## config.mk

```make
export PLATFORM = ihp-sg13g2
export DESIGN_NAME = instr_fetch_unit
export DESIGN_NICKNAME = d
export VERILOG_FILES = /design/src/rtl/instr_fetch_unit.sv
export SDC_FILE = /design/constraint.sdc
export NUM_CORES = 1
export LEC_CHECK = 0
export BUFFER_PORTS_ARGS = -buffer_cell sg13g2_buf_2
export CAP_MARGIN = 20
export CORE_ASPECT_RATIO = 1.5
export CORE_MARGIN = 24
export CORE_UTILIZATION = 40
export DETAILED_ROUTE_END_ITERATION = 8
export SYNTH_ARGS = -nofsm -noshare
export SYNTH_HDL_FRONTEND = slang
export SYNTH_SLANG_ARGS = --single-unit
```

## constraint.sdc

```tcl
create_clock -name clk -period 2.5 [get_ports clk]
set_input_delay 0 -clock clk [delete_from_list [all_inputs] [get_ports clk]]
set_output_delay 0 -clock clk [all_outputs]
set_load 0.03 [all_outputs]
```

## src/rtl/instr_fetch_unit.sv

```systemverilog
`default_nettype none
// +----------------------------------------------------------------------------+
// | Module : instr_fetch_unit                                                  |
// | Desc   : Fetch stage: PC, req/ack instruction-memory fetch, valid/ready    |
// |          hand-off to decode, redirect with squash of in-flight fetches.    |
// |          Optional perf counters enabled by defining FETCH_PERF_CNT_EN.     |
// | Rev    : 1.0  initial release                                              |
// +----------------------------------------------------------------------------+
module instr_fetch_unit #(
  parameter int               AW       = 32,
  parameter int               DW       = 32,
  parameter logic [AW-1:0]    RESET_PC = '0
) (
  input  logic          clk,
  input  logic          reset_n,
  output logic          imem_req,
  output logic [AW-1:0] imem_addr,
  input  logic          imem_ack,
  input  logic [DW-1:0] imem_rdata,
  input  logic          redirect,
  input  logic [AW-1:0] redirect_pc,
  output logic          instr_valid,
  input  logic          instr_ready,
  output logic [DW-1:0] instr,
  output logic [AW-1:0] instr_pc,
  output logic [AW-1:0] pc_plus4,
  output logic [5:0]    op,
  output logic [5:0]    funct
`ifdef FETCH_PERF_CNT_EN
  ,
  output logic [31:0]   fetch_cnt,
  output logic [31:0]   stall_cnt
`endif
);

  localparam logic [AW-1:0] c_word       = AW'(4);
  localparam logic [AW-1:0] c_align_mask = ~AW'(3);

  typedef enum logic [1:0] {
    S_IDLE  = 2'd0,
    S_FETCH = 2'd1,
    S_FULL  = 2'd2,
    S_DRAIN = 2'd3
  } state_t;

  state_t        r_state;
  state_t        w_state_nxt;
  logic [AW-1:0] r_fetch_pc;
  logic [AW-1:0] r_drain_addr;
  logic [DW-1:0] r_instr;
  logic [AW-1:0] r_instr_pc;
  logic [AW-1:0] w_redir_pc;
  logic          w_accept;

  assign w_redir_pc = redirect_pc & c_align_mask;
  assign w_accept   = (r_state == S_FETCH) && imem_ack && !redirect;

  always_ff @(posedge clk or negedge reset_n) begin
    if (!reset_n) r_state <= S_IDLE;
    else          r_state <= w_state_nxt;
  end

  always_comb begin
    w_state_nxt = r_state;
    unique case (r_state)
      S_IDLE:  w_state_nxt = S_FETCH;
      S_FETCH: begin
        // A redirect without ack leaves a request in flight that must be drained.
        if (redirect)      w_state_nxt = imem_ack ? S_FETCH : S_DRAIN;
        else if (imem_ack) w_state_nxt = S_FULL;
      end
      S_FULL:  if (redirect || instr_ready) w_state_nxt = S_FETCH;
      S_DRAIN: if (imem_ack) w_state_nxt = S_FETCH;
      default: w_state_nxt = S_IDLE;
    endcase
  end

  always_ff @(posedge clk or negedge reset_n) begin
    if (!reset_n) begin
      r_fetch_pc   <= RESET_PC;
      r_drain_addr <= RESET_PC;
      r_instr      <= '0;
      r_instr_pc   <= RESET_PC;
    end else begin
      if (redirect)      r_fetch_pc <= w_redir_pc;
      else if (w_accept) r_fetch_pc <= r_fetch_pc + c_word;
      if (w_accept) begin
        r_instr    <= imem_rdata;
        r_instr_pc <= r_fetch_pc;
      end
      // Keep the outstanding address on the bus while fetch_pc moves to the target.
      if ((r_state == S_FETCH) && redirect && !imem_ack) r_drain_addr <= r_fetch_pc;
    end
  end

  assign imem_req    = (r_state == S_FETCH) || (r_state == S_DRAIN);
  assign imem_addr   = (r_state == S_DRAIN) ? r_drain_addr : r_fetch_pc;
  assign instr_valid = (r_state == S_FULL);
  assign instr       = r_instr;
  assign instr_pc    = r_instr_pc;
  assign pc_plus4    = r_instr_pc + c_word;
  assign op          = r_instr[31:26];
  assign funct       = r_instr[5:0];

`ifdef FETCH_PERF_CNT_EN
  logic [31:0] r_fetch_cnt;
  logic [31:0] r_stall_cnt;
  logic        w_stall;

  assign w_stall = imem_req || (instr_valid && !instr_ready);

  always_ff @(posedge clk or negedge reset_n) begin
    if (!reset_n) begin
      r_fetch_cnt <= '0;
      r_stall_cnt <= '0;
    end else begin
      if (instr_valid && instr_ready && (r_fetch_cnt != '1)) r_fetch_cnt <= r_fetch_cnt + 32'd1;
      if (w_stall && (r_stall_cnt != '1))                    r_stall_cnt <= r_stall_cnt + 32'd1;
    end
  end

  assign fetch_cnt = r_fetch_cnt;
  assign stall_cnt = r_stall_cnt;
`endif

endmodule
`default_nettype wire

```

# After elaboration in Yosys (flattened, before gate mapping)

Cells that the tools add are included.
Widths: inputs -> output; s select.

Input bits: 69
Register bits after elaboration: 130
ROM bits: 0
Output and inout port bits: 142
Latch bits: 0
Memories kept: 0
Bits in writable memories: 0
Word-level logic and storage cells: 33

Div/mod/pow operators: 0
$mul: 0
Mux-type cells: 9
Reductions and logical operators: 11
Equality and inequality tests: 6
$add $sub $neg: 2
Bitwise logic cells: 0
Shift-type cells: 0
Order comparisons: 0

Operators with widths:

| kind                  | number |
|---|---|
| $mux 32               | 3 |
| $add 32x3->32 const B | 2 |
| $mux 2                | 5 |
| $pmux 2 s4            | 1 |
| $eq 2x2->1 const B    | 2 |
| $logic_and 1x1->1     | 4 |
| $ne 3x3->1 const B    | 1 |
| $reduce_and 3->1      | 1 |
| $eq 2x1->1 const B    | 1 |
| $logic_not 1->1       | 2 |
| $logic_not 2->1       | 1 |
| $logic_or 1x1->1      | 2 |
| $ne 2x1->1 const B    | 1 |
| $ne 2x2->1 const B    | 1 |
| $reduce_bool 2->1     | 1 |

# Logic depth before layout (Yosys ltp)

Gate-level depths: netlist of the first run.

Word-level depth: 5
Gate-level depth with buffers: 8
Gate-level depth less buffers: 5

# Least setup slack after synthesis of the first run

No wires, ideal clock.

Kind: register -> output
Start point: reg r_instr_pc[3] (netlist: instr_pc[3])
End point: out pc_plus4[31]
Required time: 2.500 ns
Path slack: 1.104 ns
Path buffers: 1
Stages on the path, launching flop included: 7
Arrival: 1.396 ns
Cell sequence: dfrbpq_1 -> and4_1 -> buf_8 -> nand3_1 -> nor4_2 -> nand4_1 -> xnor2_1

Word-level cells in the longest chain between the ends: 1

Ends and longest elaborated chain:

| item                   | RTL line | RTL |
|---|---|---|
| from (decl)            | 51       | `logic [AW-1:0] r_instr_pc;` |
| from (signal assigned) | 89       | `r_instr_pc <= r_fetch_pc;` |
| $add 32x3->32          | 101      | `assign pc_plus4 = r_instr_pc + c_word;` |
| to (decl)              | 26       | `output logic [AW-1:0] pc_plus4,` |

No other way between the ends.

# Final worst setup path of the first run

Same ends and word-level chain as after synthesis.

==> impl_results.md, run 1 <==
- Max-fanout violation count: 1
- Sequential cell area fraction in the yosys report: 53.2%
- Stages on the worst setup path: 6
- IO Port Bufs: approximately 200
- Slowest Stage Delay on Critical Path: 290 ps
- Leak Pwr: 0.913 uW
- Netlist cell types: 31
- H-Tree Depth: 5
- Routed Antenna Nets: 0
- Drt pass-1 iters: 5
- Gate power share: about a quarter
- Worst slack at placement: 794 ps
- Diodes inserted: 0
- Syn Inst Count: 579
- Internal: 6180 uW
- Switching part of the total: 26.8%
- Final Critical Period: roughly 1900 ps
- Status: finished with violations
- Max-Slew Margin vs Limit: 80.3%
- Routability Congestion: a little under 0.6
- Rows: 54
- Post-synthesis simple-gate area fraction: 13.4%
- FF+latch area: 6070 um^2
- Setup CP Type: reg -> out
- Area of the multi-input gates: ~4700 um^2
- Crit path cell chain: and4_1 > nand3_1 > nor4_2 > nand4_1 > xnor2_1 > buf_2
- Nets: between 900 and 1,000
- CTS buffer count: 49
- Placeable Area: 28,100 um^2
- R2R depth: 7
- Reg power frac: approximately 44%
- Crit-path max FO: 6
- Metal2 wire length: 14.6 mm
- Min-Delay Path Class: in -> reg
- Cell Area, Synth: between 10,000 and 15,000 um^2
- CTS tree: done
- Xor/xnor share of the synthesized area: 5.84%
- WP buf/inv: 1
- Die H: 255 um
- Post-synthesis register bit count: 124
- Clk sink count: 124
- Final worst slack: 606 ps
- Commonest non-fill, non-tap cell in the layout: buf_2
- Violated checks: fanout limit
- Initial antenna violation count: 0
- RSZ-0062 raised after global routing: no
- First-pass GRT wire length: 41.2 mm
- Number of global-route vias before repair: around 5,500
- WL Metal4: 279 um
- Top Ports: ~210
- Layout cell share with drive strength beyond 1: 28.7%
- P_sw: 2270 uW
- Largest family of logic cells by synthesized area: multiplexers
- DR vias: 5,205
- Most frequent cells in the layout: 205 x buf_2, 124 x dfrbpq_1, 110 x mux2_1, 74 x dlygate4sd3_1, 59 x nand2_1
- Yosys Warn Count: 1
- Filler Cell Count: 1,447
- Largest net degree at the start of global routing: 17
- Die ar.: between 40,000 and 50,000 um^2
- Die Wd: between 150 and 200 um
- Root Buffer: buf_8
- Vias per inst: 5.77
- Max-cap viol count: 0
- Initial Utilization: 40.6%
- HPWL after DPL: 21.2 mm
- Final hold vios: 0
- DR WL/cell: ~31 um
- Final cell count without fillers: ~900
- Metal3 wire len: 13.1 mm
- Max clock buf depth: 3
- WP data arrival: 1890 ps
- Syn Area/Cell: 19.7 um^2
- DRT iter0 DRCs: approximately 220
- TNS Setup: 0 ps
- Syn-to-layout area delta: 38.6%
- Critical-path top delay cell: nand3_1
- Clock network fraction of total power: 31.2%
- CP delay by family, top: simple AND/OR/NAND/NOR gates
- Complex-gate fraction of the synthesized area: 3.81%
- N_taps: 0
- Worst VDD drop: 6.37 mV
- Total track usage: 7.77%
- Clock Pin Slew Worst Setup and Hold Paths: about 20 ps
- Final setup vio count: 0
- Worst skew pair latency: 360 ps
- CP required: 2500 ps
- P per Cell Area: between 500 and 600 nW/um^2
- Mux contribution to synthesized area: 17.6%
- Critical Path End Type: output port
- Final Max Tran Viols: 0
- Total wire length: 28.0 mm
- Final Skew: 5.23 ps
- GRT overflow: 0
- Placed Cells: 775
- Worst Hold Path Cells: 5
- Worst-Margin Slew: approximately 500 ps
- Drt drc: 0
- CP Launch Type: flip-flop
- Post-CTS sizing: 0
- Final period util: 75.8%
- Fmax: 528 MHz
state kept, by name, indices dropped and copies added, names as in the netlist:
register,flops
r_state,2
instr_pc,30
instr,32
r_fetch_pc,30
r_drain_addr,30
power groups by stage:
stage | Combinational [uW] | Clock (uW) | Sequential (uW)
after floorplan | 1050 | 0 | 3920
after global placement | 2010 | 0 | 3700
after detailed placement | 2030 | 0 | 3730
after CTS | 2120 | 2670 | 3720
after global routing | 2230 | 2780 | 3770
final | 2100 | 2640 | 3710
worst register-to-register path, stage delays in order, from the launching register on:
cell      delay [ps]
dfrbpq_1         250
nand3b_1         280
nor3_2           230
buf_1            190
buf_1            160
nand3_1          200
o21ai_1          150
nand3_1           80
per-stage QoR:
stage	utilization, %	hold slack (ps)	area, um^2	total power [uW]
finish	56.3	78.4	15800	8450
global route	56.3	87.2	15800	8780
CTS	56.3	64.7	15800	8500
detailed placement	46.6	169	13100	5760
floorplan	-	97.0	11500	4970
global placement	46.6	170	13100	5710
logic make-up (layout without fill, tap and decap cells):
| logic type | after synthesis | in the layout |
|---|---|---|
| mux | 111 | 111 |
| simple gates | 167 | 167 |
| xor+xnor | 46 | 46 |
| flops | 124 | 124 |
| compound gates | 47 | 47 |
| other cells | 1 | 6 |
| buf+inv | 83 | 401 |
Yosys cell counts (all sizes together):
| library cell | n | area (um^2) |
|---|---|---|
| dfrbpq | 124 | 6070 |
| inv | 12 | 65.3 |
| mux2 | 111 | 2020 |
| tielo | 1 | 7.26 |
| and3 | 4 | 50.8 |
| nor3 | 7 | 78.0 |
| nand2b | 9 | 81.6 |
| and4 | 4 | 58.1 |
| and2 | 2 | 18.1 |
| nand3b | 5 | 63.5 |
| or2 | 1 | 9.07 |
| buf | 71 | 628 |
| nor2 | 12 | 90.7 |
| nand2 | 59 | 428 |
| a21o | 1 | 12.7 |
| xor2 | 20 | 290 |
| nand4 | 18 | 196 |
| xnor2 | 26 | 377 |
| or3 | 7 | 88.9 |
| nand3 | 29 | 263 |
| a22oi | 3 | 32.5 |
| o21ai | 43 | 390 |
| nor4 | 3 | 43.5 |
| nor2b | 7 | 63.5 |
timing repair:
action | CTS | global route
setup buffers | 0 | 0
hold buffers | 74 | 0
endpoints found under the hold margin | 67 | 0
per-layer routing:
metal,track usage (%),up-vias,share of wire (%)
Metal5,0,-,0.0072
Metal4,0.0745,2,1.0
Metal3,12.7,76,47
Metal2,18.9,2422,52
Metal1,-,2705,-
final timing paths:
check,startpoint,end,slack [ps]
min reg2reg,r_drain_addr[10],r_drain_addr[10],280
max,instr_pc[3],pc_plus4[31],610
max in group asynchronous,reset_n,r_fetch_pc[2],1470
max reg2reg,r_state[0],r_fetch_pc[29],830
min,redirect,r_fetch_pc[9],80
min in group asynchronous,reset_n,instr[29],270
area by class of cell:
class	instances	share of cell area [%]
multi-input cells	371	29.4
repair buffers	336	22.0
clock inverters	4	0.137
inverters	12	0.412
flip-flops and latches	124	38.3
clock buffers	49	9.49
tie cells	6	0.275
Note: power is estimated with default switching activity, not from simulation.
==> run 2: changes to the inputs <==
- ABC_AREA: not set -> 1
- PLACE_DENSITY: not set -> 0.65
- clock period: 2.5 -> 1.9 ns (I/O delays scaled with it)
==> run 2 against run 1 <==
Utilization up 5.4 points. Non-clock buffer count increased by 127. Worst hold slack got worse by 49 ps. Power increased by 60%. Synthesized cell count rose by 13%. Clock skew decreased by 1.5 ps. Count of clock-buffer cells in the layout is 2 higher. Sequential share of layout area decreased by 1.9 points. Cell area increased by 5.2%. The flow finishes with violations (fanout limit, setup timing). Cell count grew 25%.
==> impl_results.md, run 2 <==
- Largest net degree at the start of global routing: 17 (unchanged)
- Drt drc: 0 (unchanged)
- DRT iter0 DRCs: 317 (was 223)
- Final Critical Period: 2490 ps
- Max-fanout violation count: 1 (unchanged)
- Number of global-route vias before repair: 6,333 (was 5,514)
- Critical Path End Type: output port (unchanged)
- Max reg flops: 32 (unchanged)
- WP data arrival: 2490 ps (was 1890 ps)
- Top Ports: 211 (unchanged)
- FF+latch area: 6080 um^2 (was 6070 um^2)
- CP Launch Type: flip-flop (unchanged)
- Slowest Stage Delay on Critical Path: 180 ps (was 290 ps)
- Worst VDD drop: 18.2 mV (was 6.37 mV)
- Clk sink count: 124 (unchanged)
- Nets: 1,192 (was 969)
- Top-count cell post-synth: dfrbpq_1 (unchanged)
- Most frequent cell on the critical path: nand3_1
- Most frequent cells in the layout: 219 x buf_2, 173 x buf_1, 119 x dfrbpq_1, 100 x nand2_1, 88 x o21ai_1 (was 205 x buf_2, 124 x dfrbpq_1, 110 x mux2_1, 74 x dlygate4sd3_1, 59 x nand2_1)
- TNS Setup: -7810 ps (was 0 ps)
- Commonest non-fill, non-tap cell in the layout: buf_2 (unchanged)
- Violated checks: fanout limit, setup timing (was fanout limit)
- Final Skew: 3.75 ps (was 5.23 ps)
- Syn-to-layout area delta: 52.0% (was 38.6%)
- Critical-path top delay cell: dfrbpq_2 (was nand3_1)
- Min-Delay Path Class: in -> async (was in -> reg)
- Initial antenna violation count: 0 (unchanged)
- Final period util: 131%
- Max-cap viol count: 0 (unchanged)
- R2r setup slk: -210 ps (was 830 ps)
- Initial Utilization: 40.6% (about the same)
- Die H: 251 um (was 255 um)
- IO Port Bufs: 202 (unchanged)
- First-pass GRT wire length: 45.4 mm (was 41.2 mm)
- WP buf/inv: 2 (was 1)
- Clock Pin Slew Worst Setup and Hold Paths: 30 ps (was 20 ps)
- Synth area leader: dfrbpq_1 (unchanged)
- Vias per inst: 5.49 (was 5.77)
- Cell Area, Synth: 11,000 um^2 (was 11,400 um^2)
- Fmax: around 400 MHz
- Routability Congestion: 0.583 (was 0.590)
- Top-area cell type share of the netlist area: 55.4% (was 53.2%)
- Crit path cell chain: nand3_1 > nor2b_1 > nand3_1 > nor2b_1 > nand2_2 > nor2_2 > nand2_2 > nor2b_2 > nand3_1 > nor3_2 > nand4_1 > buf_2 > nor3_2 > nand4_1 > nor3_2 > nand3_1 > xnor2_1 > buf_2 (was and4_1 > nand3_1 > nor4_2 > nand4_1 > xnor2_1 > buf_2)
- Total track usage: 8.74% (was 7.77%)
- Layout cell share with drive strength beyond 1: 27.2% (was 28.7%)
- Max-Slew Margin vs Limit: 86.3% (was 80.3%)
- H-Tree Depth: 5 (unchanged)
- Worst skew pair latency: 360 ps (about the same)
- Total wire length: 29.9 mm (was 28.0 mm)
- Commonest cells post-synth: 124 x dfrbpq_1, 107 x nand2_1, 88 x o21ai_1, 53 x buf_1, 46 x inv_1 (was 124 x dfrbpq_1, 110 x mux2_1, 59 x nand2_1, 45 x buf_1, 43 x o21ai_1)
- Netlist cell types: 24 (was 31)
- CP delay by family, top: simple AND/OR/NAND/NOR gates (unchanged)
- HPWL after DPL: 22.1 mm (was 21.2 mm)
- CP required: 1900 ps (was 2500 ps)
- Final setup vio count: 23 (was 0)
- DR WL/cell: 26.5 um (was 31.0 um)
- Diodes inserted: 0 (unchanged)
- Max clock buf depth: 3 (unchanged)
- Final worst slack: -593 ps (was 606 ps)
- Worst-Margin Slew: 344 ps (was 494 ps)
- Syn Area/Cell: 16.7 um^2 (was 19.7 um^2)
- Rows: 53 (was 54)
- Syn Inst Count: 657 (was 579)
- Sequential cell area fraction in the yosys report: 55.4% (was 53.2%)
- Post-synthesis register bit count: 124 (unchanged)
- CTS buffer count: 49 (unchanged)
- DR vias: 6,182 (was 5,205)
- Worst hold margin: 29.6 ps (was 78.4 ps)
- Placeable Area: 27,000 um^2 (was 28,100 um^2)
- Overall power: 13,500 uW (was 8450 uW)
- Area contributors post-synth: dfrbpq_1 55%, o21ai_1 7.3%, nand2_1 7.1% (was dfrbpq_1 53%, mux2_1 17%, nand2_1 3.7%)
- Die Wd: 183 um (was 186 um)
- Filler Cell Count: 1,370 (was 1,447)
- CTS tree: done (unchanged)
- Die ar.: 46,000 um^2 (was 47,400 um^2)
- Stages on the worst setup path: 18 (was 6)
- Final Max Tran Viols: 0 (unchanged)
- RSZ-0062 raised after global routing: yes (was no)
- Crit-path max FO: 3 (was 6)
- Most common flop cell mapped by yosys: dfrbpq_1 (unchanged)
- Root Buffer: buf_8 (unchanged)
- Final hold vios: 0 (unchanged)
- Drt pass-1 iters: 4 (was 5)
- R2R depth: 17 (was 7)
- P per Cell Area: 812 nW/um^2 (was 533 nW/um^2)
- GRT overflow: 0 (unchanged)
- Routed Antenna Nets: 0 (unchanged)
- Yosys Warn Count: 1 (unchanged)
- Status: finished with violations (unchanged)
- Leak Pwr: 0.788 uW (was 0.913 uW)
- N_taps: 0 (unchanged)
- Setup CP Type: reg -> out (unchanged)
- Area of the multi-input gates: 4290 um^2 (was 4650 um^2)
-- run 2: changes by cell type after synthesis, moves of 24 or more --
cell	change
inv_1	+34
a21oi_1	+36
nand2_1	+48
nor2_1	+29
mux2_1	-78
o21ai_1	+45
a22oi_1	+24
-- run 2: report_power, final --
group          total (uW)  switching (uW)  internal [uW]
Sequential           5480             484           5000
Combinational        4540            2880           1660
Clock                3510            1000           2510
-- run 2: worst reg2reg max path, stage delays in order, from the launching register on --
cell,delay [ps]
dfrbpq_2,180
nand2_2,50
buf_1,80
nor3_2,100
nand4_1,170
nor3_2,120
nand4_1,130
buf_2,110
nor3_2,90
nand4_1,170
nor3_2,120
nand4_1,170
nor3_2,130
buf_8,110
nand3_1,90
nand2_1,60
nand3_1,70
nand2_1,40
-- run 2: per-layer routing --
metal / up-vias / GRT usage, % / wire, um
Metal1: 3226 / - / -
Metal2: 2847 / 23.2 / 16600
Metal3: 107 / 12.9 / 12700
Metal4: 2 / 0.0788 / 531
Metal5: - / 0 / 16
-- run 2: cell type report --
type	instances	share of cell area [%]
flip-flops and latches	124	36.5
repair buffers	463	26.6
multi-input cells	429	25.8
clock buffers	51	9.11
inverters	50	1.70
tie cells	6	0.261
clock inverters	4	0.131
-- run 2: timing repair --
item,CTS,global route
pin swaps,6,13
gates cloned,0,0
resized for setup,9,16
endpoints found under the setup margin,21,33
setup buffers,108,35
hold endpoints to repair,64,0
hold buffers,70,0
-- run 2: metrics by stage --
stage | cells | util, % | setup slack [ps] | area (um^2)
2_1_floorplan | 662 | - | -454 | 11100
3_3_place_gp | 932 | 49.7 | -274 | 13400
3_5_place_dp | 932 | 49.7 | -348 | 13400
4_1_cts | 1124 | 61.6 | -634 | 16600
5_1_grt | 1127 | 61.7 | -925 | 16700
6_report | 1127 | 61.7 | -593 | 16700
-- run 2: final timing paths --
check                                         to            start
worst max-delay path                pc_plus4[30]      instr_pc[2]
worst min-delay path            r_drain_addr[17]          reset_n
worst max register to register    r_fetch_pc[31]    r_fetch_pc[3]
worst min register to register   r_drain_addr[9]  r_drain_addr[9]
max in group asynchronous              instr[24]          reset_n
min in group clk                      r_state[1]      instr_ready
-- run 2: logic make-up (layout without fill, tap and decap cells) --
kind of cell	after synthesis	in the layout	share of synthesized area (%)
simple gates	212	212	15.8
compound gates	152	152	13.0
flops	124	124	55.4
buf+inv	103	568	6.05
xor+xnor	33	33	4.37
mux	32	32	5.29
other cells	1	6	0.0661
==> run 3: changes to the inputs <==
- ABC_AREA: 1 -> not set
- CORE_MARGIN: 24 -> 22
- PLACE_DENSITY: 0.65 -> not set
==> run 3 against run 2 <==
The run ends with fanout limit unresolved. Non-clock buffer count decreased by 124. Setup slack improved by 760 ps. Die area decreased by 0.61%. Via count decreased by 17%. Worst hold slack improved by 14 ps. Power decreased by 18%. Clock power about the same. Cell area decreased by 4.9%. Wire length decreased by 8.7%. Sequential cell count unchanged. Cell count decreased by 20%.
==> impl_results.md, run 3 (same netlist as run 1, synthesis figures left out) <==
- Syn-to-layout area delta: 38.8% (was 52.0%)
- CP required: 1900 ps (about the same)
- Nets: 972 (was 1,192)
- R2R depth: 6 (was 17)
- Worst VDD drop: 22.0 mV (was 18.2 mV)
- Placeable Area: 28,100 um^2 (was 27,000 um^2)
- Clock Pin Slew Worst Setup and Hold Paths: 20 ps (was 30 ps)
- Vias per inst: 5.70 (was 5.49)
- Routed Antenna Nets: 0 (unchanged)
- Most frequent cells in the layout: 206 x buf_2, 124 x dfrbpq_1, 110 x mux2_1, 72 x dlygate4sd3_1 (was 219 x buf_2, 173 x buf_1, 119 x dfrbpq_1, 100 x nand2_1, 88 x o21ai_1)
- Layout cell share with drive strength beyond 1: 29.0% (was 27.2%)
- CTS tree: done (unchanged)
- Worst Hold Path Cells: 5
- WP data arrival: 1730 ps (was 2490 ps)
- Rows: 54 (was 53)
- Metal3 wire len: 13.0 mm (was 12.7 mm)
- Diodes inserted: 0 (unchanged)
- Metal2 wire length: 14.0 mm (was 16.6 mm)
- Drt drc: 0 (unchanged)
- Status: finished with violations (unchanged)
- Worst-Margin Slew: 342 ps (was 344 ps)
- Gate power share: 24.6% (was 33.6%)
- Root Buffer: buf_8 (unchanged)
- DR WL/cell: 30.1 um (was 26.5 um)
- Setup CP Type: reg -> out (unchanged)
- N_taps: 0 (unchanged)
- Clock network fraction of total power: 31.4% (was 25.9%)
- Initial Utilization: 40.6% (about the same)
- Commonest non-fill, non-tap cell in the layout: buf_2 (unchanged)
- H-Tree Depth: 5 (unchanged)
- Total track usage: 8.12% (was 8.74%)
- Internal: 8130 uW (was 9160 uW)
- TNS Setup: 0 ps (was -7810 ps)
- WL Metal4: 288 um (was 531 um)
- Die ar.: 45,700 um^2 (was 46,000 um^2)
- P per Cell Area: 701 nW/um^2 (was 812 nW/um^2)
- Final Max Tran Viols: 0 (unchanged)
- Crit-path max FO: 6 (was 3)
- GRT overflow: 0 (unchanged)
- Die H: 251 um (about the same)
- HPWL after DPL: 20.7 mm (was 22.1 mm)
- Initial antenna violation count: 0 (unchanged)
- Min-Delay Path Class: in -> reg (was in -> async)
- DRT iter0 DRCs: 181 (was 317)
- DR vias: 5,155 (was 6,182)
- Max reg flops: 32 (unchanged)
- Final period util: 91.0% (was 131%)
- IO Port Bufs: 202 (unchanged)
- Final Critical Period: 1730 ps (was 2490 ps)
- Max-cap viol count: 0 (unchanged)
- CTS buffer count: 49 (unchanged)
- CP Launch Type: flip-flop (unchanged)
- Largest net degree at the start of global routing: 17 (unchanged)
- Fmax: 578 MHz (was 401 MHz)
- RSZ-0062 raised after global routing: no (was yes)
- Clk sink count: 124 (unchanged)
- First-pass GRT wire length: 41.5 mm (was 45.4 mm)
- Max clock buf depth: 3 (unchanged)
- Reg power frac: 43.9% (was 40.5%)
- Final hold vios: 0 (unchanged)
- Max-Slew Margin vs Limit: 86.4% (was 86.3%)
- Drt pass-1 iters: 4 (unchanged)
- Leak Pwr: 0.905 uW (was 0.788 uW)
- FF+latch area: 6070 um^2 (was 6080 um^2)
- Final setup vio count: 0 (was 23)
- Switching part of the total: 26.8% (was 32.3%)
- Worst skew pair latency: 370 ps (was 360 ps)
- Violated checks: fanout limit (was fanout limit, setup timing)
- Area of the multi-input gates: 4650 um^2 (was 4290 um^2)
- Die Wd: 182 um (was 183 um)
- Critical Path End Type: output port (unchanged)
- Routability Congestion: 0.624 (was 0.583)
- Top Ports: 211 (unchanged)
- Overall power: 11,100 uW (was 13,500 uW)
- Filler Cell Count: 1,457 (was 1,370)
- Max-fanout violation count: 1 (unchanged)
- Final Skew: 17.4 ps (was 3.75 ps)
- Total wire length: 27.3 mm (was 29.9 mm)
- P_sw: 2980 uW (was 4370 uW)
- Number of global-route vias before repair: 5,642 (was 6,333)
run 3: cell count changes in the layout (fill, tap and decap cells not counted), sizes merged, moves of 7 or more:
cell / delta
a22oi: -24
o21ai: -45
or3: +7
buf: -130
mux2: +79
nor2: -28
nand2: -50
a21oi: -36
inv: -38
nor3: -7
nand2b: +8
nand4: +8
xor2: +11
run 3: metal layers:
layer	track usage (%)	up-vias	part of all wire, %
Metal3	13.4	40	48
Metal4	0	0	1.1
Metal5	0	-	0
Metal1	-	2722	-
Metal2	19.9	2393	51
run 3: final timing paths:
check	to	slack, ps	startpoint
worst max-delay path	pc_plus4[31]	170	instr_pc[2]
worst min-delay path	r_fetch_pc[10]	40	imem_ack
worst min register to register	r_drain_addr[10]	280	r_drain_addr[10]
worst max register to register	r_fetch_pc[9]	330	r_fetch_pc[5]
min in group asynchronous	r_fetch_pc[7]	50	reset_n
max in group asynchronous	r_fetch_pc[26]	1280	reset_n
run 3: worst max-delay path: stages, from the launching register on:
cell and delay [ps]:
dfrbpq_1 240, and4_1 260, nand3_1 110, buf_4 100, nor4_2 250, nand4_1 180, xnor2_1 120, buf_2 120
run 3: what timing repair did:
| item | CTS | global route |
|---|---|---|
| hold buffers | 72 | 0 |
| gates resized for setup | 0 | 0 |
| setup endpoints to repair | 0 | 7 |
| setup buffers | 0 | 4 |
| hold endpoints to repair | 64 | 0 |
run 3: power by group through the flow:
stage               combinational [uW]  clock, uW  sequential (uW)
global route                      2900       3660             4960
finish                            2740       3490             4880
CTS                               2750       3520             4890
floorplan                         1380          0             5160
detailed placement                2640          0             4910
global placement                  2630          0             4870
run 3: stage by stage:
stage          setup slack, ps  hold slack [ps]  instance area (um^2)  utilization [%]  std cells
6_report                   171             43.2                 15900             56.4        905
4_1_cts                   9.86             25.3                 15800             56.3        901
2_1_floorplan              504             97.0                 11500                -        584
3_5_place_dp               380              168                 13100             46.7        776
3_3_place_gp               402              169                 13100             46.7        776
5_1_grt                   6.13             64.7                 15900             56.4        905
run 3: layout make-up:
class	count	share of cell area, %
Clock buffer	49	9.48
Timing Repair Buffer	339	22.1
Inverter	12	0.412
Sequential cell	124	38.3
Tie cell	6	0.275
Clock inverter	4	0.137
Multi-Input combinational cell	371	29.3
